## src/rtl/wb_single_port_ram_if.sv

```systemverilog
// Wishbone bus bundle shared by the RAM slave and its master; clock and reset travel with the bus.
// Pure wiring, no latency; flow control is the cyc/stb/ack handshake.
// The slave never stalls; the master holds off until ack.
interface wishbone_if #(
  parameter int DATA_SIZE = 32,
  parameter int BYTE_SIZE = 8,
  parameter int ADDR_SIZE = 6
);
  logic                           clock;
  logic                           reset;
  logic                           cyc;
  logic                           stb;
  logic                           we;
  logic [DATA_SIZE/BYTE_SIZE-1:0] sel;
  logic [ADDR_SIZE-1:0]           addr;
  logic                           tgd;
  logic [DATA_SIZE-1:0]           dat_o_p;
  logic [DATA_SIZE-1:0]           dat_i_p;
  logic                           ack;

  modport slave (
    input  clock, reset, cyc, stb, we, sel, addr, tgd, dat_o_p,
    output dat_i_p, ack
  );

  modport master (
    input  clock, reset, dat_i_p, ack,
    output cyc, stb, we, sel, addr, tgd, dat_o_p
  );
endinterface

```

## src/rtl/wb_single_port_ram.sv

```systemverilog
// Word-organised Wishbone RAM slave; memory starts zeroed.
// Latency: ack exactly BUSY_CYCLES edges after acceptance (minimum 1), one-cycle pulse.
// Backpressure: one access in flight; requests are ignored outside IDLE, and none are dropped once accepted.
module wb_single_port_ram #(
  parameter string RAM_INIT_FILE = "",
  parameter int    BUSY_CYCLES   = 6
) (
  wishbone_if.slave wb_if_s
);
  localparam int DW    = $bits(wb_if_s.dat_o_p);
  localparam int AW    = $bits(wb_if_s.addr);
  localparam int NB    = $bits(wb_if_s.sel);
  localparam int BW    = DW / NB;
  localparam int IW    = AW - 2;
  localparam int WORDS = 2 ** IW;
  localparam int LAT   = (BUSY_CYCLES < 1) ? 1 : BUSY_CYCLES;
  localparam int CW    = $clog2(LAT + 1);

  typedef enum logic [1:0] {IDLE, BUSY, ACK} state_t;

  state_t        state;
  logic [CW-1:0] busy_cnt;
  logic [IW-1:0] idx_q;
  logic          req;
  logic [IW-1:0] req_idx;

  logic [DW-1:0] mem [WORDS] = '{default: '0};
  logic unused_init;
  assign unused_init = (RAM_INIT_FILE == "");

  // byte-offset bits and the data tag carry no meaning for a word RAM
  logic unused_bits;
  assign unused_bits = ^{wb_if_s.tgd, wb_if_s.addr[1:0]};

  assign req     = wb_if_s.cyc & wb_if_s.stb;
  assign req_idx = wb_if_s.addr[AW-1:2];

  // Memory is outside the reset domain so an accepted write survives a later abort.
  always_ff @(posedge wb_if_s.clock) begin
    if (!wb_if_s.reset && state == IDLE && req && wb_if_s.we) begin
      for (int b = 0; b < NB; b++) begin
        if (wb_if_s.sel[b]) begin
          mem[req_idx][b*BW +: BW] <= wb_if_s.dat_o_p[b*BW +: BW];
        end
      end
    end
  end

  always_ff @(posedge wb_if_s.clock) begin
    if (wb_if_s.reset) begin
      state           <= IDLE;
      busy_cnt        <= '0;
      idx_q           <= '0;
      wb_if_s.ack     <= 1'b0;
      wb_if_s.dat_i_p <= '0;
    end else begin
      case (state)
        IDLE: begin
          wb_if_s.ack <= 1'b0;
          if (req) begin
            idx_q    <= req_idx;
            busy_cnt <= '0;
            state    <= BUSY;
          end
        end
        BUSY: begin
          if (busy_cnt == CW'(LAT - 1)) begin
            wb_if_s.dat_i_p <= mem[idx_q];
            wb_if_s.ack     <= 1'b1;
            busy_cnt        <= '0;
            state           <= ACK;
          end else begin
            busy_cnt <= busy_cnt + 1'b1;
          end
        end
        ACK: begin
          wb_if_s.ack <= 1'b0;
          state       <= IDLE;
        end
        default: begin
          wb_if_s.ack <= 1'b0;
          state       <= IDLE;
        end
      endcase
    end
  end
endmodule

```

## src/flat_wrapper.sv

```systemverilog
// flat-port wrapper written by rule: the top's interface ports become plain ports
module wb_single_port_ram_flat 
#(
  parameter string RAM_INIT_FILE = "",
  parameter int    BUSY_CYCLES   = 6
)
  (wb_if_s_clock, wb_if_s_reset, wb_if_s_cyc, wb_if_s_stb, wb_if_s_we, wb_if_s_sel, wb_if_s_addr, wb_if_s_tgd, wb_if_s_dat_o_p, wb_if_s_dat_i_p, wb_if_s_ack);
  wishbone_if wb_if_s_i ();
  input wire logic [$bits(wb_if_s_i.clock)-1:0] wb_if_s_clock;
  input wire logic [$bits(wb_if_s_i.reset)-1:0] wb_if_s_reset;
  input wire logic [$bits(wb_if_s_i.cyc)-1:0] wb_if_s_cyc;
  input wire logic [$bits(wb_if_s_i.stb)-1:0] wb_if_s_stb;
  input wire logic [$bits(wb_if_s_i.we)-1:0] wb_if_s_we;
  input wire logic [$bits(wb_if_s_i.sel)-1:0] wb_if_s_sel;
  input wire logic [$bits(wb_if_s_i.addr)-1:0] wb_if_s_addr;
  input wire logic [$bits(wb_if_s_i.tgd)-1:0] wb_if_s_tgd;
  input wire logic [$bits(wb_if_s_i.dat_o_p)-1:0] wb_if_s_dat_o_p;
  output wire logic [$bits(wb_if_s_i.dat_i_p)-1:0] wb_if_s_dat_i_p;
  output wire logic [$bits(wb_if_s_i.ack)-1:0] wb_if_s_ack;
  assign wb_if_s_i.clock = wb_if_s_clock;
  assign wb_if_s_i.reset = wb_if_s_reset;
  assign wb_if_s_i.cyc = wb_if_s_cyc;
  assign wb_if_s_i.stb = wb_if_s_stb;
  assign wb_if_s_i.we = wb_if_s_we;
  assign wb_if_s_i.sel = wb_if_s_sel;
  assign wb_if_s_i.addr = wb_if_s_addr;
  assign wb_if_s_i.tgd = wb_if_s_tgd;
  assign wb_if_s_i.dat_o_p = wb_if_s_dat_o_p;
  assign wb_if_s_dat_i_p = wb_if_s_i.dat_i_p;
  assign wb_if_s_ack = wb_if_s_i.ack;
  wb_single_port_ram #(.RAM_INIT_FILE(RAM_INIT_FILE), .BUSY_CYCLES(BUSY_CYCLES)) u_core (.wb_if_s(wb_if_s_i));
endmodule
```

## config.mk

```make
export PLATFORM = ihp-sg13g2
export DESIGN_NAME = wb_single_port_ram_flat
export DESIGN_NICKNAME = d
export VERILOG_FILES = /design/src/rtl/wb_single_port_ram_if.sv /design/src/rtl/wb_single_port_ram.sv /design/src/flat_wrapper.sv
export SDC_FILE = /design/constraint.sdc
export NUM_CORES = 1
export LEC_CHECK = 0
export BUFFER_PORTS_ARGS = -buffer_cell sg13g2_buf_2
export CAP_MARGIN = 0
export CORE_ASPECT_RATIO = 0.75
export CORE_MARGIN = 35
export CORE_UTILIZATION = 61
export CTS_BUF_LIST = sg13g2_buf_8 sg13g2_buf_16
export DETAILED_ROUTE_END_ITERATION = 10
export PLACE_DENSITY = 0.8
export SLEW_MARGIN = 20
export SYNTH_ARGS = -nofsm -noshare
export SYNTH_HDL_FRONTEND = slang
export SYNTH_SLANG_ARGS = --single-unit
```

## constraint.sdc

```tcl
create_clock -name wb_if_s_clock -period 1.6 [get_ports wb_if_s_clock]
set_input_delay 0.24 -clock wb_if_s_clock [delete_from_list [all_inputs] [get_ports wb_if_s_clock]]
set_output_delay 0.24 -clock wb_if_s_clock [all_outputs]
set_load 0.005 [all_outputs]
```

==> results.tsv, run 1 <==
stage	metric	value	unit
finish	Sequential Area	0.0271	mm2
power_and_ir_drop	Sw Ratio	14.7	%
floorplanning	Die W	393	um
power_and_ir_drop	sequential power share	57.7	%
finish	Final nets	2531	
sta	RSZ-0062 raised after global routing	no	
run_status	outcome	finished with violations	
finish	Final Instance Count excl. Fillers	2492	
sta	Worst Clk Skew	0.00645	ns
worst_setup_path	Worst Setup End Kind	register	
run_status	failing checks	fanout limit	
placement	Cells after DPL	2392	
synthesis	flops & latches, synth	554	
power_and_ir_drop	power per cell area	607	mW/mm2
min_path	Hold Crit Class	input port to register	
drt	total wire length	83100	um
finish	area of the multi-input gates	0.0172	mm2
synthesis	Distinct cells, synth	31	
global_route	first-pass GRT wire length	126000	um
finish	area grow syn2layout	18.2	%
finish	ANT cells	0	
floorplanning	Starting Density	62.0	%
drt	Iter 0 DRT Violations	636	
global_route	largest net degree at the start of global routing	17	
sta	Setup TNS	0	ns
drt	via count	14900	
placement	IO buf count	77	
sta	final hold vios	0	
synthesis	Post-Syn Area	0.0476	mm2
clock_network	CTS tree	done	
sta	Achievable Freq	669	MHz
sta	max-fanout violation count	1	
clock_network	CTS Hold Bufs	0	
clock_network	Clock Latency Late Sink	0.32	ns
worst_setup_path	Crit Path Class	register to register	
synthesis	post-synthesis cell count	1737	
sta	Slew headroom	84.2	%
power_and_ir_drop	P_sw	5010	uW
clock_network	cts bufs inserted	87	
synthesis	Yosys top cell area share	57.0	%
floorplanning	tap cells	0	
drt	Wirelength per Cell	33.3	um
finish	share of cells above drive strength 1	13.5	%
flow_run	Max Cap Viol	0	
power_and_ir_drop	VDD IR-drop max	0.0136	V
global_route	vias in the first global route	16500	
placement	Final Wtd Congestion	0.460	
worst_setup_path	CP Max Fanout	7	
sta	Final Setup Violations	0	
floorplanning	die height	312	um
floorplanning	area of the core	0.0768	mm2
drt	Avg Vias per Cell	6.00	
floorplanning	Die ar.	0.123	mm2
synthesis	Synth warnings	1	
clock_network	H-Tree Level Count	4	
drt	DRC viols	0	
floorplanning	# IOs	81	
power_and_ir_drop	Int Power	29100	uW
drt	Post-DRT Antenna Nets	0	
clock_network	TritonCTS Sinks	554	
synthesis	register area share after synthesis	57.0	%
drt	Detailed Routing Iterations Pass 1	5	
power_and_ir_drop	Clk pwr share	38.3	%
placement	DP HPWL	59800	um
finish	fillers	2933	
global_route	initial antenna violation count	0	
power_and_ir_drop	combinational share of power	4.0	%
floorplanning	Std-Cell Rows	63	
sta	Tightest Pin Transition	0.395	ns
clock_network	Clock transition at path regs	0.02	ns
synthesis	Avg Synthesized Cell Area	27.4	um2
clock_network	CTS Root Cell	buf_16	
synthesis	Commonest cells post-synth	dfrbpq_1 (554), mux2_1 (544), mux4_1 (128)	
worst_setup_path	Arrival @ worst endpoint	1.69	ns
worst_setup_path	CP Launch Type	register	
sta	Max Slew Vio Count	0	
clock_network	worst-case clock buffer depth	3	
synthesis	post-synth top area cell	dfrbpq_1	
worst_setup_path	CP required	1.80	ns
synthesis	count leader, synth	dfrbpq_1	
synthesis	synth top area cells	dfrbpq_1 (57%), mux2_1 (21%), mux4_1 (10%)	
power_and_ir_drop	Leak Pwr	1.72	uW
sta	final worst path period need	1.50	ns
sta	post-route clock period utilization	93.5	%
global_route	Tot GR Track Use	8.72	%
synthesis	Synth Flop Type	dfrbpq_1	
global_route	grt total ovfl	0	
final timing paths:
path	start	end	slack [ns]	cells after the start
setup / recovery	u_core.busy_cnt[0]	u_core.wb_if_s.dat_i_p[4]	0.10	7
hold / removal	wb_if_s_dat_o_p[12]	u_core.mem[0][12]	0.12	2
setup reg to reg	u_core.busy_cnt[0]	u_core.wb_if_s.dat_i_p[4]	0.10	7
hold reg to reg	u_core.mem[0][3]	u_core.mem[0][3]	0.31	1
power groups by stage:
| stage | sequential, uW | clock [uW] | combinational (uW) |
|---|---|---|---|
| floorplan | 19800 | 0 | 1120 |
| global placement | 19800 | 0 | 1280 |
| detailed placement | 19800 | 0 | 1320 |
| CTS | 19700 | 13100 | 1330 |
| global route | 19700 | 13600 | 1470 |
| finish | 19700 | 13100 | 1370 |
final cells by class:
class,count,share of cell area (%)
Multi-Input combinational cell,935,30.6
Timing Repair Buffer,315,5.82
Sequential cell,554,48.2
Tie cell,554,7.14
Inverter,36,0.348
Clock buffer,98,7.90
per-stage QoR:
step           cell area [um2]  util [%]  hold WS (ns)  setup slack (ns)  power (uW)
4_1_cts                  56200      73.2        0.0647           0.00581       34200
6_report                 56300      73.3         0.118             0.105       34200
3_5_place_dp             51800      67.4         0.309            0.0396       21200
2_1_floorplan            51600         -         0.285             0.460       20900
3_3_place_gp             51800      67.4         0.308            0.0453       21100
5_1_grt                  56300      73.3        0.0686            0.0256       34800
registers in the layout, indices dropped and copies added (netlist names):
name,flops
u_core.mem,512
u_core.idx_q,4
u_core.state,2
u_core.wb_if_s.ack,1
u_core.wb_if_s.dat_i_p,32
u_core.busy_cnt,3
cell families (layout without fill, tap and decap cells):
kind of cell	count (synthesis)	after routing	share of synthesized area (%)
muxes	672	672	31.0
DFF	554	554	57.0
buffers and inverters	247	449	6.91
and+or+nand+nor	219	219	4.15
AOI/OAI and AO/OA	44	44	0.969
other	1	554	0.0152
timing repair:
action / CTS / global route
setup endpoints to repair: 0 / 21
setup buffers: 0 / 2
resized for setup: 0 / 1
critical path, stage by stage (launching register included):
cell and delay (ns):
dfrbpq_1 0.22, nand3b_1 0.24, buf_1 0.17, nor4_2 0.25, buf_1 0.20, buf_2 0.17, nand2_1 0.07, nand3_1 0.05
placed cells by master (no fill, tap or decap):
cell type | synthesis | routed
nor4_1 | 4 | 3
buf_2 | 19 | 126
nor2_1 | 23 | 23
nand2b_1 | 5 | 5
nor2b_2 | 1 | 1
mux4_1 | 128 | 128
nor2b_1 | 5 | 5
tiehi | 1 | 554
buf_4 | 37 | 35
dfrbpq_1 | 554 | 554
nand2b_2 | 1 | 1
or3_1 | 1 | 1
nand3b_1 | 1 | 1
nor4_2 | 1 | 2
buf_16 | 4 | 98
or2_1 | 34 | 34
a221oi_1 | 1 | 1
a22oi_1 | 32 | 32
and2_1 | 3 | 3
nor2_2 | 42 | 42
nand4_1 | 5 | 5
nor3_1 | 2 | 2
o21ai_1 | 4 | 4
a21oi_1 | 7 | 7
nand3_1 | 38 | 38
inv_1 | 36 | 36
mux2_1 | 544 | 544
buf_8 | 68 | 31
or4_1 | 1 | 1
buf_1 | 83 | 123
nand2_1 | 52 | 52
layer usage:
metal | part of all wire, % | up-vias | routed length (um) | global-route usage, %
Metal5 | 0.058 | - | 48 | 0
Metal4 | 1.3 | 3 | 1110 | 0.0339
Metal3 | 44 | 189 | 36500 | 14.2
Metal2 | 55 | 7018 | 45400 | 21.3
Metal1 | - | 7739 | - | -
Note: power is estimated with default switching activity, not from simulation.
==> inputs of run 2 (changes only) <==
- clock period: 1.6 -> 1.4 ns (I/O delays scaled with it)
==> run 2 against run 1 <==
Net effect:
- the run still ends with fanout limit unresolved
- largest power group unchanged
- total power is 15% higher
- worst setup slack worse by 0.030 ns
- highest routed layer unchanged
- sequential power is 14% higher
- count of clock-buffer cells in the layout stayed put
- critical path type unchanged
- worst hold slack worse by 0.018 ns
- routed wire length is 2.0% higher
- maximum frequency is 13% higher
- via count is 0.55% higher
- cell count is 0.60% higher
- largest cell class unchanged
==> results.tsv, run 2 (same netlist as run 1, synthesis figures left out) <==
stage	metric	value	unit
run_status	outcome	finished with violations	
run_status	failing checks	fanout limit	
clock_network	CTS Root Cell	buf_16	
sta	Achievable Freq	755	MHz
sta	final hold vios	0	
floorplanning	tap cells	0	
worst_setup_path	CP peak stage delay	0.19	ns
drt	total wire length	84700	um
clock_network	CTS Hold Bufs	0	
worst_setup_path	FF-to-FF End	u_core.mem[0][6]	
clock_network	cts bufs inserted	87	
power_and_ir_drop	power per cell area	685	mW/mm2
finish	Sequential Area	0.0271	mm2
worst_setup_path	cell mode on critical path	buf_4	
finish	area grow syn2layout	20.0	%
floorplanning	Std-Cell Rows	63	
finish	share of cells above drive strength 1	14.8	%
worst_setup_path	capture point of the worst path	u_core.mem[0][6]	
placement	IO buf count	77	
power_and_ir_drop	Leak Pwr	1.70	uW
drt	Wirelength per Cell	33.8	um
drt	DRC viols	0	
global_route	vias in the first global route	16500	
finish	Final nets	2546	
global_route	grt total ovfl	0	
sta	post-route clock period utilization	94.7	%
placement	DP HPWL	60200	um
finish	ANT cells	0	
global_route	first-pass GRT wire length	127000	um
floorplanning	Starting Density	62.0	%
sta	Final Setup Violations	0	
clock_network	CTS tree	done	
finish	most frequent cells in the layout	dfrbpq_1 (554), tiehi (554), mux2_1 (544)	
clock_network	Clock transition at path regs	0.03	ns
clock_network	Clock Latency Late Sink	0.32	ns
finish	fillers	2853	
floorplanning	# IOs	81	
worst_setup_path	Worst Setup End Kind	register	
floorplanning	Die ar.	0.123	mm2
global_route	initial antenna violation count	0	
sta	Worst Clk Skew	0.00623	ns
sta	max-fanout violation count	1	
finish	max reg flops	512	
sta	Slew headroom	87.6	%
worst_setup_path	CP required	1.60	ns
finish	largest registers	u_core.mem x512, u_core.wb_if_s.dat_i_p x32, u_core.idx_q x4	
worst_setup_path	Slowest-stage cell, CP	dfrbpq_1	
worst_setup_path	reg2reg setup slack	0.07	ns
drt	Post-DRT Antenna Nets	0	
placement	placed cell areas	0.0525	mm2
worst_setup_path	worst r2r src	u_core.state[0]	
finish	design area	0.0572	mm2
sta	Tightest Pin Transition	0.310	ns
power_and_ir_drop	VDD IR-drop max	0.0142	V
drt	via count	15000	
sta	final worst path period need	1.33	ns
worst_setup_path	CP Launch Type	register	
clock_network	worst-case clock buffer depth	3	
worst_setup_path	Arrival @ worst endpoint	1.53	ns
worst_setup_path	CP Launch Point	u_core.state[0]	
flow_run	Max Cap Viol	0	
drt	Avg Vias per Cell	6.00	
floorplanning	area of the core	0.0768	mm2
floorplanning	Die W	393	um
placement	Final Wtd Congestion	0.463	
drt	Detailed Routing Iterations Pass 1	4	
floorplanning	die height	312	um
worst_setup_path	Crit Path Class	register to register	
finish	Top reg by flops	u_core.mem	
sta	Max Slew Vio Count	0	
worst_setup_path	CP Cell Sequence	nor2_1, buf_2, nand4_1, buf_4, buf_1, nand2b_2, buf_4, mux2_1	
worst_setup_path	cell count of the worst reg-to-reg path	8	
clock_network	TritonCTS Sinks	554	
clock_network	H-Tree Level Count	4	
worst_setup_path	CP Max Fanout	8	
finish	area of the multi-input gates	0.0172	mm2
global_route	Tot GR Track Use	8.80	%
min_path	Hold Crit Class	input port to register	
finish	post-layout util	74.4	%
drt	Iter 0 DRT Violations	755	
sta	Setup TNS	0	ns
global_route	largest net degree at the start of global routing	17	
run 2: cell count changes in the layout (fill, tap and decap cells not counted), sizes merged:
cell / before / now
buf: 413 / 428
run 2: layout make-up:
cell class                      instances  area share (%)
Sequential cell                       554            47.5
Multi-Input combinational cell        935            30.2
Clock buffer                           98            7.78
Timing Repair Buffer                  330            7.21
Tie cell                              554            7.03
Inverter                               36           0.343
run 2: critical path: cells and delay by family (launching register included):
| family | cells | cell delay [ns] |
|---|---|---|
| simple gates | 3 | 0.36 |
| mux | 1 | 0.14 |
| buf+inv | 4 | 0.50 |
| flops | 1 | 0.19 |
run 2: how the worst min path moves through the flow:
stage,from,to,depth (start not counted)
floorplan,u_core.wb_if_s.ack,u_core.wb_if_s.ack,2
global placement,u_core.mem[4][22],u_core.mem[4][22],1
detailed placement,u_core.mem[13][26],u_core.mem[13][26],1
CTS,wb_if_s_dat_o_p[13],u_core.mem[8][13],2
global route,wb_if_s_dat_o_p[27],u_core.mem[3][27],2
finish,wb_if_s_dat_o_p[13],u_core.mem[8][13],2
run 2: per-layer routing:
layer   GRT usage (%)  share of wire [%]  wire (um)  up-vias
Metal3           14.0                 43      36300      214
Metal5              0              0.011          9        -
Metal1              -                  -          -     7773
Metal2           21.8                 55      47000     7042
Metal4         0.0813                1.7       1410        2
run 2: repair_timing:
action	in CTS	in global routing
gates resized for setup	2	11
pin swaps	0	4
setup buffers	2	9
endpoints found under the setup margin	31	49
endpoints found under the hold margin	0	0
run 2: metrics by stage:
step / power [uW] / setup slack (ns) / hold WS [ns] / cells
after global placement: 24100 / -0.119 / 0.308 / 2398
after global routing: 39900 / -0.00880 / 0.0601 / 2507
after floorplan: 23900 / 0.280 / 0.285 / 2290
after CTS: 39100 / 0.00188 / 0.0550 / 2498
final: 39200 / 0.0749 / 0.100 / 2507
after detailed placement: 24200 / -0.145 / 0.309 / 2398
run 2: power by group:
group / switching (uW) / total (uW) / internal (uW)
combinational: 710 / 1590 / 881
clock: 4910 / 15100 / 10200
sequential: 222 / 22500 / 22300
==> inputs of run 3 (changes only) <==
- CORE_UTILIZATION: 61 -> 50
- PLACE_DENSITY: 0.8 -> 0.67
==> run 3 against run 2 <==
Net effect:
- the run still ends with fanout limit unresolved
- worst setup slack improved by 0.024 ns
- sequential power hardly changed
- cell count rose by 0.16%
- combinational power hardly changed
- largest power group unchanged
- clock power barely moved
- sequential share of layout area about the same
- count of clock-buffer cells in the layout unchanged
==> results.tsv, run 3 (same netlist as run 1, synthesis figures left out) <==
stage	metric	value	unit
sta	Setup TNS	0	ns
placement	worst slack, placed	-0.00711	ns
power_and_ir_drop	Sw Ratio	14.7	%
min_path	Worst Hold Depth	2	
floorplanning	Die ar.	0.144	mm2
worst_setup_path	capture point of the worst path	u_core.mem[13][2]	
flow_run	Max Cap Viol	0	
power_and_ir_drop	P_sw	5760	uW
clock_network	Clock transition at path regs	0.02	ns
drt	Avg Vias per Cell	5.83	
sta	Final Setup Violations	0	
floorplanning	Starting Density	51.3	%
power_and_ir_drop	sequential power share	57.6	%
power_and_ir_drop	Clk pwr share	38.4	%
clock_network	Clock Latency Late Sink	0.33	ns
sta	post-route clock period utilization	92.9	%
drt	Wirelength per Cell	34.0	um
finish	Top reg by flops	u_core.mem	
floorplanning	Std-Cell Rows	69	
power_and_ir_drop	Leak Pwr	2.67	uW
finish	fillers	4256	
power_and_ir_drop	combinational share of power	4.0	%
drt	total wire length	85500	um
global_route	first-pass GRT wire length	128000	um
floorplanning	tap cells	0	
placement	IO buf count	77	
clock_network	TritonCTS Sinks	554	
drt	DR top layer	Metal5	
drt	Detailed Routing Iterations Pass 1	4	
finish	most frequent cells in the layout	dfrbpq_1 (554), tiehi (554), mux2_1 (544)	
worst_setup_path	FF-to-FF End	u_core.mem[13][2]	
global_route	vias in the first global route	16500	
worst_setup_path	reg2reg setup slack	0.1	ns
finish	share of cells above drive strength 1	14.4	%
sta	final hold vios	0	
worst_setup_path	Worst Setup End Kind	register	
worst_setup_path	CP Launch Type	register	
floorplanning	Die W	426	um
min_path	Hold Crit Class	input port to register	
power_and_ir_drop	power per cell area	684	mW/mm2
placement	Final Wtd Congestion	0.482	
drt	Metal4 routed WL	1130	um
run_status	failing checks	fanout limit	
worst_setup_path	CP Max Fanout	8	
sta	max-fanout violation count	1	
sta	Tightest Pin Transition	0.256	ns
finish	largest registers	u_core.mem x512, u_core.wb_if_s.dat_i_p x32, u_core.idx_q x4	
drt	wire length on Metal2	46100	um
drt	via count	14600	
power_and_ir_drop	Int Power	33300	uW
sta	Setup WS post-layout	0.0988	ns
global_route	initial antenna violation count	0	
clock_network	cts bufs inserted	87	
power_and_ir_drop	VDD IR-drop max	0.0102	V
placement	DP HPWL	61200	um
worst_setup_path	Crit Path Class	register to register	
worst_setup_path	CP Launch Point	u_core.state[0]	
worst_setup_path	worst r2r src	u_core.state[0]	
sta	Slew headroom	89.8	%
sta	Achievable Freq	769	MHz
global_route	Tot GR Track Use	7.68	%
sta	Hold WS	0.0947	ns
finish	area grow syn2layout	20.0	%
sta	Max Slew Vio Count	0	
sta	Worst Clk Skew	0.0108	ns
worst_setup_path	CP required	1.60	ns
clock_network	CTS Hold Bufs	0	
sta	final worst path period need	1.30	ns
drt	DRC viols	0	
clock_network	CTS Root Cell	buf_16	
run_status	outcome	finished with violations	
floorplanning	# IOs	81	
floorplanning	area of the core	0.0929	mm2
floorplanning	die height	337	um
global_route	largest net degree at the start of global routing	17	
global_route	grt total ovfl	0	
worst_setup_path	cell count of the worst reg-to-reg path	7	
drt	Post-DRT Antenna Nets	0	
finish	max reg flops	512	
worst_setup_path	Arrival @ worst endpoint	1.50	ns
finish	Final nets	2550	
clock_network	CTS tree	done	
drt	Iter 0 DRT Violations	459	
clock_network	worst-case clock buffer depth	3	
clock_network	H-Tree Level Count	4	
drt	Metal3 routed WL	38200	um
finish	ANT cells	0	
==> run 3: power by group through the flow <==
stage | Combinational (uW) | Sequential (uW) | Clock [uW]
after CTS | 1550 | 22500 | 15100
after global routing | 1700 | 22500 | 15700
after detailed placement | 1540 | 22700 | 0
final | 1570 | 22500 | 15000
after floorplan | 1280 | 22600 | 0
after global placement | 1510 | 22600 | 0
==> run 3: worst min-delay path by stage <==
stage / end / slack, ns / from
after floorplan: u_core.wb_if_s.ack / 0.28 / u_core.wb_if_s.ack
after global placement: u_core.wb_if_s.ack / 0.31 / u_core.wb_if_s.ack
after detailed placement: u_core.mem[4][18] / 0.31 / u_core.mem[4][18]
after CTS: u_core.mem[6][25] / 0.005 / wb_if_s_dat_o_p[25]
after global routing: u_core.mem[0][3] / 0.03 / wb_if_s_dat_o_p[3]
final: u_core.mem[6][2] / 0.09 / wb_if_s_dat_o_p[2]
==> run 3: area by class of cell <==
cell class	instances	area [um2]	share of cell area [%]
tie cells	554	4020	7.04
repair buffers	334	4120	7.21
multi-input cells	935	17200	30.1
clock buffers	98	4450	7.78
inverters	36	196	0.343
flip-flops and latches	554	27100	47.5
==> run 3: critical path: stages (launching register included) <==
cell and delay [ns]:
dfrbpq_1 0.20, nor2_2 0.12, nand4_1 0.16, buf_4 0.13, buf_2 0.13, nor2_1 0.12, buf_8 0.14, mux2_1 0.18
==> run 3: metrics by stage <==
stage | std cells | instance area [um2] | power, uW | utilization, %
after detailed placement | 2410 | 52600 | 24200 | 56.6
after CTS | 2508 | 57100 | 39200 | 61.4
after global routing | 2511 | 57100 | 40000 | 61.5
after floorplan | 2290 | 51600 | 23900 | -
after global placement | 2410 | 52600 | 24200 | 56.6
final | 2511 | 57100 | 39100 | 61.5
==> run 3: routing by layer <==
metal   up-vias  global-route usage [%]
Metal5        -                       0
Metal4        6                  0.0291
Metal3      126                    12.8
Metal2     6735                    18.4
Metal1     7775                       -
==> run 3: timing repair <==
action	in CTS	in global routing
setup endpoints to repair	0	162
setup buffers	0	3
gates resized for setup	0	6
